File: config.mk
export PLATFORM = asap7
export DESIGN_NAME = ram_dp_clr
export DESIGN_NICKNAME = d
export VERILOG_FILES = /design/src/rtl/arch_defs_pkg.sv /design/src/rtl/ram_clear_seq.sv /design/src/rtl/ram_dp_clr.sv
export SDC_FILE = /design/constraint.sdc
export NUM_CORES = 1
export LEC_CHECK = 0
export BUFFER_PORTS_ARGS = -buffer_cell BUFx4_ASAP7_75t_R
export CORE_AREA = 1 1 17 17.2
export CORNER = BC
export CTS_CLUSTER_SIZE = 25
export DETAILED_ROUTE_END_ITERATION = 8
export DIE_AREA = 0 0 18 18.2
export GPL_TIMING_DRIVEN = 0
export PLACE_DENSITY = 0.79
export SYNTH_ARGS = -nofsm -noshare
export SYNTH_HDL_FRONTEND = slang
export SYNTH_SLANG_ARGS = --single-unit
File: constraint.sdc
# times in ps, capacitances in fF
create_clock -name clk -period 260 [get_ports clk]
set_clock_uncertainty 10 [all_clocks]
set_input_delay 39 -clock clk [delete_from_list [all_inputs] [get_ports clk]]
set_output_delay 39 -clock clk [all_outputs]
set_load 5 [all_outputs]
File: src/rtl/arch_defs_pkg.sv
// Shared type definitions for the SAP-2 memory datapath.
package arch_defs_pkg;

  // Read-during-write result: old word or newly written word.
  typedef enum logic {
    RDW_READ_FIRST  = 1'b0,
    RDW_WRITE_FIRST = 1'b1
  } rdw_mode_e;

  // Clear sequencer state.
  typedef enum logic {
    CLR_IDLE = 1'b0,
    CLR_BUSY = 1'b1
  } clr_state_e;

endpackage

File: src/rtl/ram_clear_seq.sv
// Clear sequencer: walks addresses 0..DEPTH-1 emitting one fill write per
// cycle, either after reset release or on a single-cycle request.
module ram_clear_seq
  import arch_defs_pkg::*;
#(
  parameter int ADDR_W         = 4,
  parameter int DEPTH          = 16,
  parameter bit CLEAR_ON_RESET = 1'b1
) (
  input  logic              clk,
  input  logic              reset_n,
  input  logic              clear_req_i,
  output logic              clr_we_o,
  output logic [ADDR_W-1:0] clr_addr_o,
  output logic              busy_o
);

  localparam logic [ADDR_W-1:0] LAST_ADDR = ADDR_W'(DEPTH - 1);

  clr_state_e        state_q, state_d;
  logic [ADDR_W-1:0] addr_q, addr_d;

  // Next-state: requests in IDLE start a sweep; the sweep ends after the last word.
  always_comb begin
    state_d = state_q;
    addr_d  = addr_q;
    case (state_q)
      CLR_IDLE: begin
        if (clear_req_i) begin
          state_d = CLR_BUSY;
          addr_d  = '0;
        end
      end
      CLR_BUSY: begin
        if (addr_q == LAST_ADDR) begin
          state_d = CLR_IDLE;
          addr_d  = '0;
        end else begin
          addr_d = addr_q + 1'b1;
        end
      end
      default: begin
        state_d = CLR_IDLE;
        addr_d  = '0;
      end
    endcase
  end

  // State register; reset restarts any sweep from address 0.
  always_ff @(posedge clk) begin
    if (!reset_n) begin
      state_q <= CLEAR_ON_RESET ? CLR_BUSY : CLR_IDLE;
      addr_q  <= '0;
    end else begin
      state_q <= state_d;
      addr_q  <= addr_d;
    end
  end

  assign busy_o     = (state_q == CLR_BUSY);
  assign clr_we_o   = (state_q == CLR_BUSY);
  assign clr_addr_o = addr_q;

endmodule

File: src/rtl/ram_dp_clr.sv
// True-dual-port synchronous RAM with selectable read-during-write behaviour,
// port-A-wins write arbitration and a hardware clear sequencer.
module ram_dp_clr
  import arch_defs_pkg::*;
#(
  parameter int                DATA_W         = 8,
  parameter int                ADDR_W         = 4,
  parameter int                DEPTH          = 16,
  parameter rdw_mode_e         RDW_MODE       = RDW_READ_FIRST,
  parameter bit                CLEAR_ON_RESET = 1'b1,
  parameter logic [DATA_W-1:0] CLEAR_VALUE    = '0,
  parameter                    INIT_FILE      = ""
) (
  input  logic              clk,
  input  logic              reset_n,
  input  logic              a_en,
  input  logic              a_we,
  input  logic [ADDR_W-1:0] a_addr,
  input  logic [DATA_W-1:0] a_wdata,
  output logic [DATA_W-1:0] a_rdata,
  input  logic              b_en,
  input  logic              b_we,
  input  logic [ADDR_W-1:0] b_addr,
  input  logic [DATA_W-1:0] b_wdata,
  output logic [DATA_W-1:0] b_rdata,
  input  logic              clear_req,
  output logic              busy,
  output logic              collision
);

  if ((DEPTH < 1) || (DEPTH > (1 << ADDR_W))) begin : g_depth_chk
    $error("ram_dp_clr: DEPTH must be in 1..2**ADDR_W");
  end

  localparam logic [ADDR_W:0] DEPTH_W = (ADDR_W + 1)'(DEPTH);

  logic [DATA_W-1:0] mem [DEPTH];

  logic              clr_we;
  logic [ADDR_W-1:0] clr_addr;

  ram_clear_seq #(
    .ADDR_W         (ADDR_W),
    .DEPTH          (DEPTH),
    .CLEAR_ON_RESET (CLEAR_ON_RESET)
  ) u_clear_seq (
    .clk         (clk),
    .reset_n     (reset_n),
    .clear_req_i (clear_req),
    .clr_we_o    (clr_we),
    .clr_addr_o  (clr_addr),
    .busy_o      (busy)
  );

  logic              a_in, b_in, same_addr;
  logic              a_wr, b_wr_req, b_wr, coll_d;
  logic [DATA_W-1:0] a_rdata_q, a_rdata_d;
  logic [DATA_W-1:0] b_rdata_q, b_rdata_d;
  logic              collision_q;

  // Access decode, write arbitration and read-data selection.
  always_comb begin
    a_in      = ({1'b0, a_addr} < DEPTH_W);
    b_in      = ({1'b0, b_addr} < DEPTH_W);
    same_addr = (a_addr == b_addr);
    a_wr      = a_en && a_we && a_in && !busy;
    b_wr_req  = b_en && b_we && b_in && !busy;
    // Port A owns the word when both ports write the same address.
    coll_d    = a_wr && b_wr_req && same_addr;
    b_wr      = b_wr_req && !coll_d;

    a_rdata_d = a_rdata_q;
    b_rdata_d = b_rdata_q;

    if (busy) begin
      a_rdata_d = '0;
      b_rdata_d = '0;
    end else begin
      if (a_en) begin
        if (!a_in) begin
          a_rdata_d = '0;
        end else if (RDW_MODE == RDW_WRITE_FIRST && a_wr) begin
          a_rdata_d = a_wdata;
        end else if (RDW_MODE == RDW_WRITE_FIRST && b_wr && same_addr) begin
          a_rdata_d = b_wdata;
        end else begin
          a_rdata_d = mem[a_addr];
        end
      end
      if (b_en) begin
        if (!b_in) begin
          b_rdata_d = '0;
        end else if (RDW_MODE == RDW_WRITE_FIRST && a_wr && same_addr) begin
          b_rdata_d = a_wdata;
        end else if (RDW_MODE == RDW_WRITE_FIRST && b_wr) begin
          b_rdata_d = b_wdata;
        end else begin
          b_rdata_d = mem[b_addr];
        end
      end
    end
  end

  // Memory array writes and registered outputs; reset touches only the outputs.
  always_ff @(posedge clk) begin
    if (reset_n) begin
      if (clr_we) begin
        mem[clr_addr] <= CLEAR_VALUE;
      end else begin
        if (a_wr) mem[a_addr] <= a_wdata;
        if (b_wr) mem[b_addr] <= b_wdata;
      end
    end
    if (!reset_n) begin
      a_rdata_q   <= '0;
      b_rdata_q   <= '0;
      collision_q <= 1'b0;
    end else begin
      a_rdata_q   <= a_rdata_d;
      b_rdata_q   <= b_rdata_d;
      collision_q <= coll_d;
    end
  end

  assign a_rdata   = a_rdata_q;
  assign b_rdata   = b_rdata_q;
  assign collision = collision_q;

`ifndef SYNTHESIS
  // Debug helper: prints the implemented words.
  task automatic dump();
    for (int i = 0; i < DEPTH; i++) begin
      $write("mem[%0d] = %h\n", i, mem[i]);
    end
  endtask
`endif

endmodule

Word-level counts from Yosys, hierarchy flattened
Memories as Yosys holds them, arrays and structs flattened. A register that Yosys moved wholly into a read port is not among the register bits.
Index checks and enable logic that the tools add are counted.
Storage, ports and cells
  register bits after elaboration: 6
  bits in latches: 0
  bits in writable memories: 128
  memory bits (read-only): 0
  bits of input ports: 31
  output and inout bits: 18
  word-level logic and storage cells: 41
  memories kept: 1
Memory list
  mem: depth 16, width 8, rd ports 2, clocked after memory_dff 2, wr ports 2, line ram_dp_clr.sv:37  | logic [DATA_W-1:0] mem [DEPTH];
Cells by class
  add/sub/neg operators: 1
  multiply operators: 0
  divide/modulo/power cells: 0
  magnitude comparators: 0
  equality and inequality tests: 3
  shift-type cells: 0
  muxes and demuxes: 20
  bitwise operators: 2
  reduce and logical (&&, ||, !) cells: 11
Operator list (number)
  2-to-1 mux 1 bit: 14
  2-to-1 mux 4 bit: 3
  2-to-1 mux 8 bit: 1
  one-hot mux 4 bit (2 select lines): 1
  OR reduction 8 bit: 1
  logical AND 1 bit: 7
  adder 4 x 1 -> 4 bit, second input constant: 1
  equality test 4 bit: 1
  equality test 4 bit, second input constant: 1
  logical NOT 1 bit: 2
  != test 2 bit, second input constant: 1
  NOT 1 bit: 2
  one-hot mux 1 bit (2 select lines): 1
  OR reduction 2 bit: 1

Longest topological paths before layout
Gate-level depths: netlist of run 1.
  depth after elaboration: 10
  gate-level depth with buffers: 9
  gate-level depth less buffers: 6

Cells and area by module
From an unflattened synthesis of run 1, not the netlist that was laid out.
Second synthesis, totals
  cell total of the unflattened synthesis: 1258
  area, all modules: 150.728 um2
By module, submodules not included
  ram_dp_clr: times used 1, cells each 1228, area an instance 147.054 um2, seq. area each 42.282 um2
  ram_clear_seq: times used 1, cells each 30, area an instance 3.674 um2, seq. area each 1.458 um2

Least setup slack after synthesis of run 1
Ideal clock, no wire load.
  kind: input to register
  from: input b_addr[1]
  to: memory mem[12][0]
  data arrival time: 210.9 ps
  data required time: 234.9 ps
  path slack: 24.0 ps
  cell stages on the path: 7
  path buffers: 2
  path through: BUFx2 > XOR2x2 > OR5x2 > BUFx6f > AND2x2 > NAND2x1 > OA22x2
RTL lines
  start: declaration: line ram_dp_clr.sv:23  | input logic [ADDR_W-1:0] b_addr,
  end: declaration: line ram_dp_clr.sv:37

==> results of run 1 <==
layout make-up:
type | instances | area, µm² | share of cell area
buffer | 87 | 6.78 | 0.0444
clock inverter | 10 | 1.43 | 0.00935
clock buffer | 21 | 4.27 | 0.0280
inverter | 144 | 6.33 | 0.0414
tap | 118 | 3.44 | 0.0225
timing repair buffer | 51 | 5.03 | 0.0329
sequential | 150 | 43.7 | 0.286
multi-input combinational | 783 | 81.8 | 0.535
kinds of logic (layout without fill, tap and decap cells):
| logic type | count (synthesis) | after routing | share of synthesized area |
|---|---|---|---|
| xor+xnor | 6 | 6 | 0.00694 |
| compound gates | 431 | 431 | 0.352 |
| buf+inv | 231 | 313 | 0.0946 |
| flops | 150 | 150 | 0.316 |
| simple gates | 346 | 346 | 0.231 |
stage by stage:
step / std cells / instance area, µm² / hold WS [ps]
floorplan: 1164 / 139 / 35.5
global route: 1364 / 153 / 0.0231
global placement: 1327 / 147 / 36.5
detailed placement: 1327 / 147 / 36.9
CTS: 1362 / 153 / 0.0598
finish: 1364 / 153 / -0.196
flip-flops by register name, summed over array words and instances (netlist names):
signal                  cells
u_clear_seq.clr_addr_o      4
b_rdata                     8
mem                       128
collision                   1
u_clear_seq.busy_o          1
a_rdata                     8
where the power goes:
group	switching (W)	internal, W
logic	0.000183	0.000155
registers	0.0000204	0.000903
clock network	0.000396	0.000489
critical path, delay by kind of cell, from the launching register on:
family	cells	cell delay [ps]
AND/OR/NAND/NOR	4	117
buffers and inverters	2	44
flip-flops	1	42
AO/OA/AOI/OAI	1	37
routing by layer:
| layer | wire length (µm) | track usage | vias up |
|---|---|---|---|
| M7 | 10 | 0.00298 | - |
| M6 | 15 | 0 | 4 |
| M5 | 136 | 0.0320 | 24 |
| M4 | 891 | 0.0759 | 166 |
| M3 | 1990 | 0.306 | 1453 |
| M2 | 1340 | 0.358 | 6454 |
| M1 | - | - | 4388 |
worst max path at each step:
| stage | cells after the start | slack [ps] | end | from |
|---|---|---|---|---|
| global route | 7 | 1 | mem[13][1] | u_clear_seq.busy_o |
| detailed placement | 8 | -18 | mem[0][3] | a_addr[2] |
| finish | 7 | 2 | mem[13][1] | u_clear_seq.busy_o |
| floorplan | 7 | 24 | mem[12][0] | b_addr[1] |
| global placement | 8 | -17 | mem[0][6] | a_addr[2] |
| CTS | 7 | 10 | mem[13][1] | u_clear_seq.busy_o |
cells in the final DEF (no fill, tap or decap), types with 5 or more instances in the layout:
cell type,instances
OR3x1,50
OA21x2,30
BUFx3,10
AND2x4,6
OA211x2,145
BUFx4,46
OR2x2,6
NOR2x2,5
DFFHQNx1,150
OA22x2,13
BUFx2,79
AND3x1,37
AO221x1,22
INVx1,142
AND2x2,26
OR4x1,10
NAND2x1,141
XNOR2x2,5
AO32x1,72
BUFx10,16
NOR2x1,44
AND4x1,6
AO222x2,11
AO21x1,109
AO22x1,22
==> results_dict.tcl, run 1 <==
set metrics [dict create \
    std_cell_rows 59 \
    worstMarginPinSlew_ps 91.8 \
    synth_top_flop_cell "DFFHQNx1" \
    via_count 12500 \
    overflow 0 \
    p_per_area_nw_per_um2 14000 \
    syn_nets 1195 \
    gp_congestion 0.676 \
    min_to "mem[2][3]" \
    endpoint_kind "flip-flop" \
    rsz0062_at_grt "no" \
    cts_buffers 17 \
    violations "hold timing" \
    clockBufferDepth 2 \
    drv_cap 0 \
    postSynth.asyncResetShare 0 \
    cts_tree "built" \
    fillers 1327 \
    rrSetupSlack_ps 2 \
    max_freq_mhz 3880 \
    initial_core_util 0.546 \
    num_io_pins 49 \
    start_kind "flip-flop" \
    die-area_um2 328 \
    grt_pass1_vias 10500 \
    max_stage_delay_ps 42 \
    syn_inst 1164 \
    grt_max_degree 17 \
    synth_largest_area_cell "DFFHQNx1" \
    yosysMostFrequentCell "DFFHQNx1" \
    fin_crit_sh 0.992 \
    drt_pass1_iterations 4 \
    synth_common_cells "DFFHQNx1, OA211x2, INVx1, NAND2x1, AO21x1" \
    die_width_um 18 \
    setup_violations 0 \
    preCtsSetupSlack_ps -17.9 \
    nets 1265 \
    final_util 0.602 \
    power_w 0.00215 \
    holdPathStages 3 \
    cts_sinks 150 \
    required_ps 311 \
    dp_hpwl_mm 3.17 \
    avgSynthCellArea_um2 0.119 \
    max-vdd-ir-drop_mv 5.05 \
    hp-class "in2reg" \
    antenna_cells 0 \
    grt_usage 0.158 \
    yosysSeqAreaShare 0.316 \
    synth_cell_type_count 38 \
    cts_resized 0 \
    drive_gt1_frac 0.347 \
    hold_viol 4 \
    yosys-top-cells-area "DFFHQNx1, OA211x2, NAND2x1, AO21x1, AO32x1" \
    arrival_ps 309 \
    ant_nets 0 \
    p_leak_nw 108 \
    critPathKind "reg2reg" \
    cts_setup_buffers 0 \
    fin_hold_ws_ps -0.196 \
    yosysWarnings 1 \
    cp_max_fo 10 \
    drc 0 \
    clock-root-buffer "BUFx4" \
    setup_slack_ps 2.08 \
    reg2regPathDepth 7 \
    path_cells "BUFx3 -> AND2x2 -> BUFx3 -> AND3x1 -> AND3x1 -> NOR2x1 -> AO222x2" \
    post-route-min-period_ps 258 \
    ys_seq_elements 150 \
    vias_per_cell 9.16 \
    outcome "complete, but fails checks" \
    grt_pass1_wl_mm 6.24 \
    h-tree-depth 4 \
    r2r_start "u_clear_seq.busy_o" \
    r2r_end "mem[13][1]" \
    hold_start "b_wdata[3]" \
    io_buffers 45 \
    routed_wirelength_mm 4.38 \
    syn_area_um2 139 \
    wl_per_cell_um 3.21 \
    clk_latency_ps 65 \
    fp.dieH_um 18.2 \
    report.final.slew_viol_count 0 \
    relSlewSlack 0.713 \
    drt_first_iter_violations 495 \
    path_clk_slew_ps 15 \
    holdBufCountCts 4 \
    core-area_um2 254 \
    slowest_stage "DFFHQNx1" \
    area_growth_pct 10.2 \
    setup_tns_ps 0 \
    synth_top_area_share 0.316 \
]
(Power assumes the default switching activity.)
==> inputs of run 2 (changes only) <==
--- a/config.mk
+++ b/config.mk
@@ -5,12 +5,13 @@
 export SDC_FILE = /design/constraint.sdc
 export NUM_CORES = 1
 export LEC_CHECK = 0
+export ABC_AREA = 1
 export BUFFER_PORTS_ARGS = -buffer_cell BUFx4_ASAP7_75t_R
-export CORE_AREA = 1 1 17 17.2
+export CORE_AREA = 1 1 20.1 20.3
 export CORNER = BC
 export CTS_CLUSTER_SIZE = 25
 export DETAILED_ROUTE_END_ITERATION = 8
-export DIE_AREA = 0 0 18 18.2
+export DIE_AREA = 0 0 21.1 21.3
 export GPL_TIMING_DRIVEN = 0
 export PLACE_DENSITY = 0.79
 export SYNTH_ARGS = -nofsm -noshare
==> run 2 against run 1 <==
  * The run now ends clean
  * Setup slack better by 1.7 ps
  * Global-route usage decreased by 1.5 points
  * Non-clock buffer count up 48
  * Synthesized area up 43%
  * Utilization decreased by 0.32 points
  * Critical path depth up 2
  * First-iteration DRC count fell by 48%
  * Final area rose by 43%
  * Register-to-register slack improved by 2 ps
==> results_dict.tcl, run 2 <==
set metrics [dict create \
    cts_sinks 150 \
    cts_buffers 17 \
    wl_per_cell_um 2.97 \
    relSlewSlack 0.698 \
    arrival_ps 302 \
    synth_comb_area_leader "simple AND/OR/NAND/NOR gates" \
    clk_latency_ps 67 \
    yosysSeqAreaShare 0.221 \
    synth_top_flop_cell "DFFHQNx1" \
    max-vdd-ir-drop_mv 4.78 \
    preCtsSetupSlack_ps -32.7 \
    core-area_um2 365 \
    clock-root-buffer "BUFx4" \
    synth_top_area_share 0.221 \
    path_clk_slew_ps 14 \
    initial_core_util 0.541 \
    grt_max_degree 17 \
    endpoint_kind "flip-flop" \
    vias_per_cell 8.00 \
    fin_crit_sh 0.985 \
    clockBufferDepth 2 \
    drt_first_iter_violations 255 \
    p_leak_nw 131 \
    via_count 14600 \
    yosysWarnings 1 \
    drc 0 \
    ys_seq_elements 150 \
    hold_start "b_addr[1]" \
    io_buffers 44 \
    yosysMostFrequentCell "NOR3x1" \
    yosys.area_share.simple 0.510 \
    reg2regPathDepth 9 \
    r2r_end "mem[15][4]" \
    overflow 0 \
    area_growth_pct 10.7 \
    r2r_start "u_clear_seq.busy_o" \
    setup_slack_ps 3.78 \
    antenna_cells 0 \
    outcome "finished clean" \
    fp.dieH_um 21.3 \
    dp_hpwl_mm 4.17 \
    final_common_cell "NOR3x1" \
    drive_gt1_frac 0.185 \
    grt_pass1_wl_mm 7.79 \
    required_ps 306 \
    critPathMostFrequentCell "NAND2x2" \
    path_cells "BUFx6f -> NAND2x2 -> BUFx3 -> NOR3x1 -> OAI21x1 -> NOR2x2 -> NAND2x2 -> NAND3x1 -> NAND2x1" \
    rrSetupSlack_ps 4 \
    routed_wirelength_mm 5.43 \
    largest-register "mem" \
    postSynth.asyncResetShare 0 \
    slowest_stage "DFFHQNx1" \
    yosys.area_share.adder 0 \
    avgSynthCellArea_um2 0.126 \
    syn_nets 1602 \
    die-area_um2 449 \
    drt_pass1_iterations 7 \
    critPathKind "reg2reg" \
    synth_compound_area_frac 0.177 \
    max_stage_delay_ps 38 \
    cts_tree "built" \
    num_io_pins 49 \
    drv_cap 0 \
    largest_reg_flops 128 \
    min_to "collision" \
    p_per_area_nw_per_um2 10700 \
    max_freq_mhz 3900 \
    gp_congestion 0.654 \
    synth_common_cells "NOR3x1, INVx1, NAND2x1, NOR2x1, DFFHQNx1" \
    most-common-layout-cells "NOR3x1, INVx1, NOR2x1, NAND2x1, DFFHQNx1" \
    report.final.slew_viol_count 0 \
    h-tree-depth 4 \
    cp_max_fo 10 \
    hp-class "in2reg" \
    syn_inst 1571 \
    start_kind "flip-flop" \
    worstMarginPinSlew_ps 96.6 \
    setup_violations 0 \
    nets 1702 \
    post-route-min-period_ps 256 \
    ant_nets 0 \
    syn_area_um2 198 \
    setup_tns_ps 0 \
    grt_pass1_vias 12800 \
    std_cell_rows 71 \
    yosys-top-cells-area "DFFHQNx1, NOR3x1, NAND3x1, NAND2x1, NOR2x1" \
    synth_cell_type_count 32 \
    grt_usage 0.144 \
    hold_viol 0 \
    synth_largest_area_cell "DFFHQNx1" \
    synth_xor_area_frac 0.00487 \
    die_width_um 21.1 \
    holdPathStages 4 \
]
-- run 2: cell types whose count changed in the layout (fill, tap and decap cells not counted), moves of 32 or more --
| cell | previous run | this run |
|---|---|---|
| NOR2x1 | 44 | 179 |
| OR3x1 | 50 | 0 |
| NAND2x2 | 0 | 44 |
| AOI21x1 | 3 | 70 |
| OA211x2 | 145 | 1 |
| AND3x1 | 37 | 5 |
| INVx1 | 142 | 192 |
| NAND3x1 | 2 | 129 |
| NOR3x1 | 0 | 258 |
| AO32x1 | 72 | 1 |
| AOI22x1 | 1 | 49 |
-- run 2: power by group --
group	total, W	internal, W	switching, W
clock	0.00114	0.000765	0.000377
combinational	0.000320	0.0000925	0.000227
sequential	0.000873	0.000871	0.00000128
-- run 2: worst max path at each step --
stage                                  start         end  slack (ps)  cells past startpoint
after CTS                 u_clear_seq.busy_o   mem[9][7]          -7                     10
final                     u_clear_seq.busy_o  mem[15][4]           4                      9
after global placement             a_addr[2]   mem[9][2]         -32                      8
after global routing      u_clear_seq.busy_o   mem[9][1]          -2                     12
after detailed placement                a_en   mem[6][1]         -33                      9
after floorplan                    a_addr[1]  mem[13][0]          17                     10
-- run 2: logic make-up after synthesis --
logic type	after synthesis
AND/OR/NAND/NOR	808
flip-flops	150
buffers and inverters	301
AO/OA/AOI/OAI	306
XOR/XNOR	6
-- run 2: worst max-delay path: cells and delay by family (launching register included) --
kind                   cells  cell delay [ps]
buffers and inverters      2               43
flip-flops                 1               38
AND/OR/NAND/NOR            6              120
AO/OA/AOI/OAI              1               25
-- run 2: per-stage QoR --
stage | utilization | total power, W | instances | hold WS (ps) | instance area, µm²
3_3_place_gp | 0.565 | 0.00120 | 1757 | 35.5 | 206
5_1_grt | 0.599 | 0.00236 | 1826 | 1.41 | 219
4_1_cts | 0.592 | 0.00233 | 1809 | 1.38 | 216
6_report | 0.599 | 0.00234 | 1826 | 1.48 | 219
3_5_place_dp | 0.565 | 0.00120 | 1757 | 35.7 | 206
2_1_floorplan | - | 0.00114 | 1571 | 31.2 | 198
-- run 2: cell type report --
type / count / area (µm²)
fillers: 1816 / 147
multi-input cells: 1120 / 138
flip-flops and latches: 150 / 43.7
plain buffers: 105 / 8.89
inverters: 196 / 8.69
repair buffers: 81 / 8.47
clock buffers: 28 / 6.84
well taps: 142 / 4.14
clock inverters: 4 / 0.292
-- run 2: per-layer routing --
| layer | wire (µm) | vias up | track usage |
|---|---|---|---|
| M7 | 0 | - | 0 |
| M1 | - | 5420 | - |
| M3 | 2670 | 1172 | 0.293 |
| M4 | 901 | 80 | 0.0640 |
| M6 | 2 | 0 | 0 |
| M5 | 64 | 7 | 0.0193 |
| M2 | 1800 | 7922 | 0.322 |
-- run 2: timing repair --
action	4_1_cts	5_1_grt
pin swaps	13	10
setup endpoints to repair	128	126
setup buffers	16	16
gates resized for setup	19	14
hold buffers	4	1
endpoints found under the hold margin	5	1
==> inputs of run 3 (changes only) <==
--- a/config.mk
+++ b/config.mk
@@ -6,14 +6,14 @@
 export NUM_CORES = 1
 export LEC_CHECK = 0
 export ABC_AREA = 1
-export BUFFER_PORTS_ARGS = -buffer_cell BUFx4_ASAP7_75t_R
+export BUFFER_PORTS_ARGS = -buffer_cell BUFx2_ASAP7_75t_R
 export CORE_AREA = 1 1 20.1 20.3
 export CORNER = BC
 export CTS_CLUSTER_SIZE = 25
 export DETAILED_ROUTE_END_ITERATION = 8
 export DIE_AREA = 0 0 21.1 21.3
 export GPL_TIMING_DRIVEN = 0
-export PLACE_DENSITY = 0.79
+export PLACE_DENSITY = 0.81
 export SYNTH_ARGS = -nofsm -noshare
 export SYNTH_HDL_FRONTEND = slang
 export SYNTH_SLANG_ARGS = --single-unit
==> constraint.sdc (replaced) <==
# times in ps, capacitances in fF
create_clock -name clk -period 260 [get_ports clk]
set_clock_uncertainty 10 [all_clocks]
set_input_delay 39 -clock clk [delete_from_list [all_inputs] [get_ports clk]]
set_output_delay 39 -clock clk [all_outputs]
set_load 10 [all_outputs]
==> run 3 against run 2 <==
  * Total power decreased by 7.4%
  * Critical endpoint is now mem[4][3]
  * Critical path depth increased by 2
  * Sequential power about the same
  * Routed wire length decreased by 3.2%
  * Clock power decreased by 14%
  * Hold slack about the same
  * Sequential cell count unchanged
  * Count of clock-buffer cells in the layout unchanged
  * Register-to-register slack about the same
  * Setup slack got worse by 0.82 ps
==> results_dict.tcl, run 3 (synthesis gave the netlist of run 2 again) <==
set metrics [dict create \
    outcome "finished clean" \
    cts_buffers 17 \
    setup_slack_ps 2.96 \
    slowest_stage "DFFHQNx1" \
    clkPwrFrac 0.453 \
    via_count 14600 \
    core-area_um2 365 \
    vias_per_cell 8.06 \
    drt_pass1_iterations 4 \
    dp_hpwl_mm 4.11 \
    die-area_um2 449 \
    path_delay_family "buffers and inverters" \
    drc 0 \
    grt_max_degree 17 \
    path_cells "BUFx6f -> NAND3x1 -> NOR2x1 -> INVx1 -> AOI21x1 -> BUFx2 -> BUFx4f -> NAND2x2 -> BUFx6f -> NAND3x1 -> NAND2x1" \
    io_buffers 44 \
    hp-class "in2reg" \
    intPower_w 0.00158 \
    fillers 1736 \
    clock-root-buffer "BUFx4" \
    path_buf_inv 5 \
    num_io_pins 49 \
    grt_pass1_vias 12600 \
    h-tree-depth 4 \
    p_per_area_nw_per_um2 10000 \
    drive_gt1_frac 0.180 \
    arrival_ps 299 \
    endpoint_kind "flip-flop" \
    hold_viol 0 \
    clk_latency_ps 67 \
    p_leak_nw 127 \
    cts_tree "built" \
    area_growth_pct 9.08 \
    worstMarginPinSlew_ps 92.6 \
    power_w 0.00216 \
    grt_usage 0.139 \
    cp_max_fo 10 \
    max_freq_mhz 3890 \
    gp_congestion 0.657 \
    cts_sinks 150 \
    max-vdd-ir-drop_mv 6.29 \
    setup_violations 0 \
    antenna_cells 0 \
    routed_wirelength_mm 5.26 \
    relSlewSlack 0.711 \
    p_sw_frac 0.268 \
    preCtsSetupSlack_ps -33.7 \
    path_clk_slew_ps 11 \
    report.final.slew_viol_count 0 \
    largest_reg_flops 128 \
    overflow 0 \
    ant_nets 0 \
    combPwrFrac 0.143 \
    nets 1695 \
    largest-register "mem" \
    clockBufferDepth 2 \
    initial_core_util 0.541 \
    die_width_um 21.1 \
    p_sw_w 0.000580 \
    wl_per_cell_um 2.89 \
    grt_pass1_wl_mm 7.64 \
    max_stage_delay_ps 37 \
    fin_crit_sh 0.989 \
    most-common-layout-cells "NOR3x1, INVx1, NOR2x1, NAND2x1, DFFHQNx1" \
    start_kind "flip-flop" \
    critPathKind "reg2reg" \
    drt_first_iter_violations 200 \
    required_ps 302 \
    fp.dieH_um 21.3 \
    std_cell_rows 71 \
    final_common_cell "NOR3x1" \
    seqPwrFrac 0.404 \
    post-route-min-period_ps 257 \
    drv_cap 0 \
]
## run 3: cell count changes in the layout (fill, tap and decap cells not counted)
cell | before | now
BUFx6f | 20 | 16
INVx3 | 4 | 1
BUFx4 | 45 | 1
BUFx24 | 5 | 2
BUFx2 | 77 | 118
BUFx4f | 15 | 17
INVx5 | 0 | 2
INVx4 | 2 | 1
BUFx3 | 31 | 32
## run 3: per-stage QoR
step / cell area [µm²] / util / hold slack (ps) / cells / setup TNS, ps
after floorplan: 198 / - / 31.2 / 1571 / 0
after global placement: 205 / 0.561 / 35.4 / 1757 / -2962
after detailed placement: 205 / 0.561 / 35.7 / 1757 / -3198
after CTS: 214 / 0.585 / 0.664 / 1800 / -1.76
after global routing: 216 / 0.590 / 0.861 / 1817 / -0.366
final: 216 / 0.590 / 1.48 / 1817 / 0
## run 3: cell type report
cell class / count / area [µm²] / area share
inverters: 196 / 8.68 / 0.0402
plain buffers: 105 / 9.03 / 0.0418
flip-flops and latches: 150 / 43.7 / 0.203
repair buffers: 74 / 6.36 / 0.0295
multi-input cells: 1120 / 138 / 0.639
clock buffers: 28 / 5.74 / 0.0266
clock inverters: 2 / 0.204 / 0.000946
well taps: 142 / 4.14 / 0.0192
## run 3: path summary, 6_finish.rpt
kind	startpoint	endpoint	slack [ps]	cells past startpoint
max	u_clear_seq.busy_o	mem[4][3]	3	11
min	clear_req	u_clear_seq.clr_addr_o[3]	1	4
max reg2reg	u_clear_seq.busy_o	mem[4][3]	3	11
min reg2reg	a_rdata[1]	a_rdata[1]	36	2
## run 3: power groups by stage
stage               sequential (W)  clock [W]  combinational (W)
floorplan                 0.000901          0           0.000242
global placement          0.000901          0           0.000293
detailed placement        0.000901          0           0.000295
CTS                       0.000874   0.000976           0.000302
global route              0.000873    0.00100           0.000315
finish                    0.000873   0.000979           0.000309
## run 3: layer usage
metal / routed length (µm) / up-vias / track usage
M7: 0 / - / 0
M6: 1 / 0 / 0
M5: 89 / 2 / 0.0215
M4: 884 / 89 / 0.0490
M3: 2490 / 1237 / 0.275
M2: 1790 / 7905 / 0.330
M1: - / 5404 / -
## run 3: what timing repair did
action / 4_1_cts / 5_1_grt
setup buffers: 9 / 17
hold endpoints to repair: 5 / 0
pin swaps: 8 / 14
gates resized for setup: 29 / 9
hold buffers: 4 / 0
setup endpoints to repair: 128 / 128
## run 3: tightest hold or removal path, stage by stage
cell and delay, ps:
BUFx2 10, BUFx2 13, AO21x1 15, AOI221x1 9
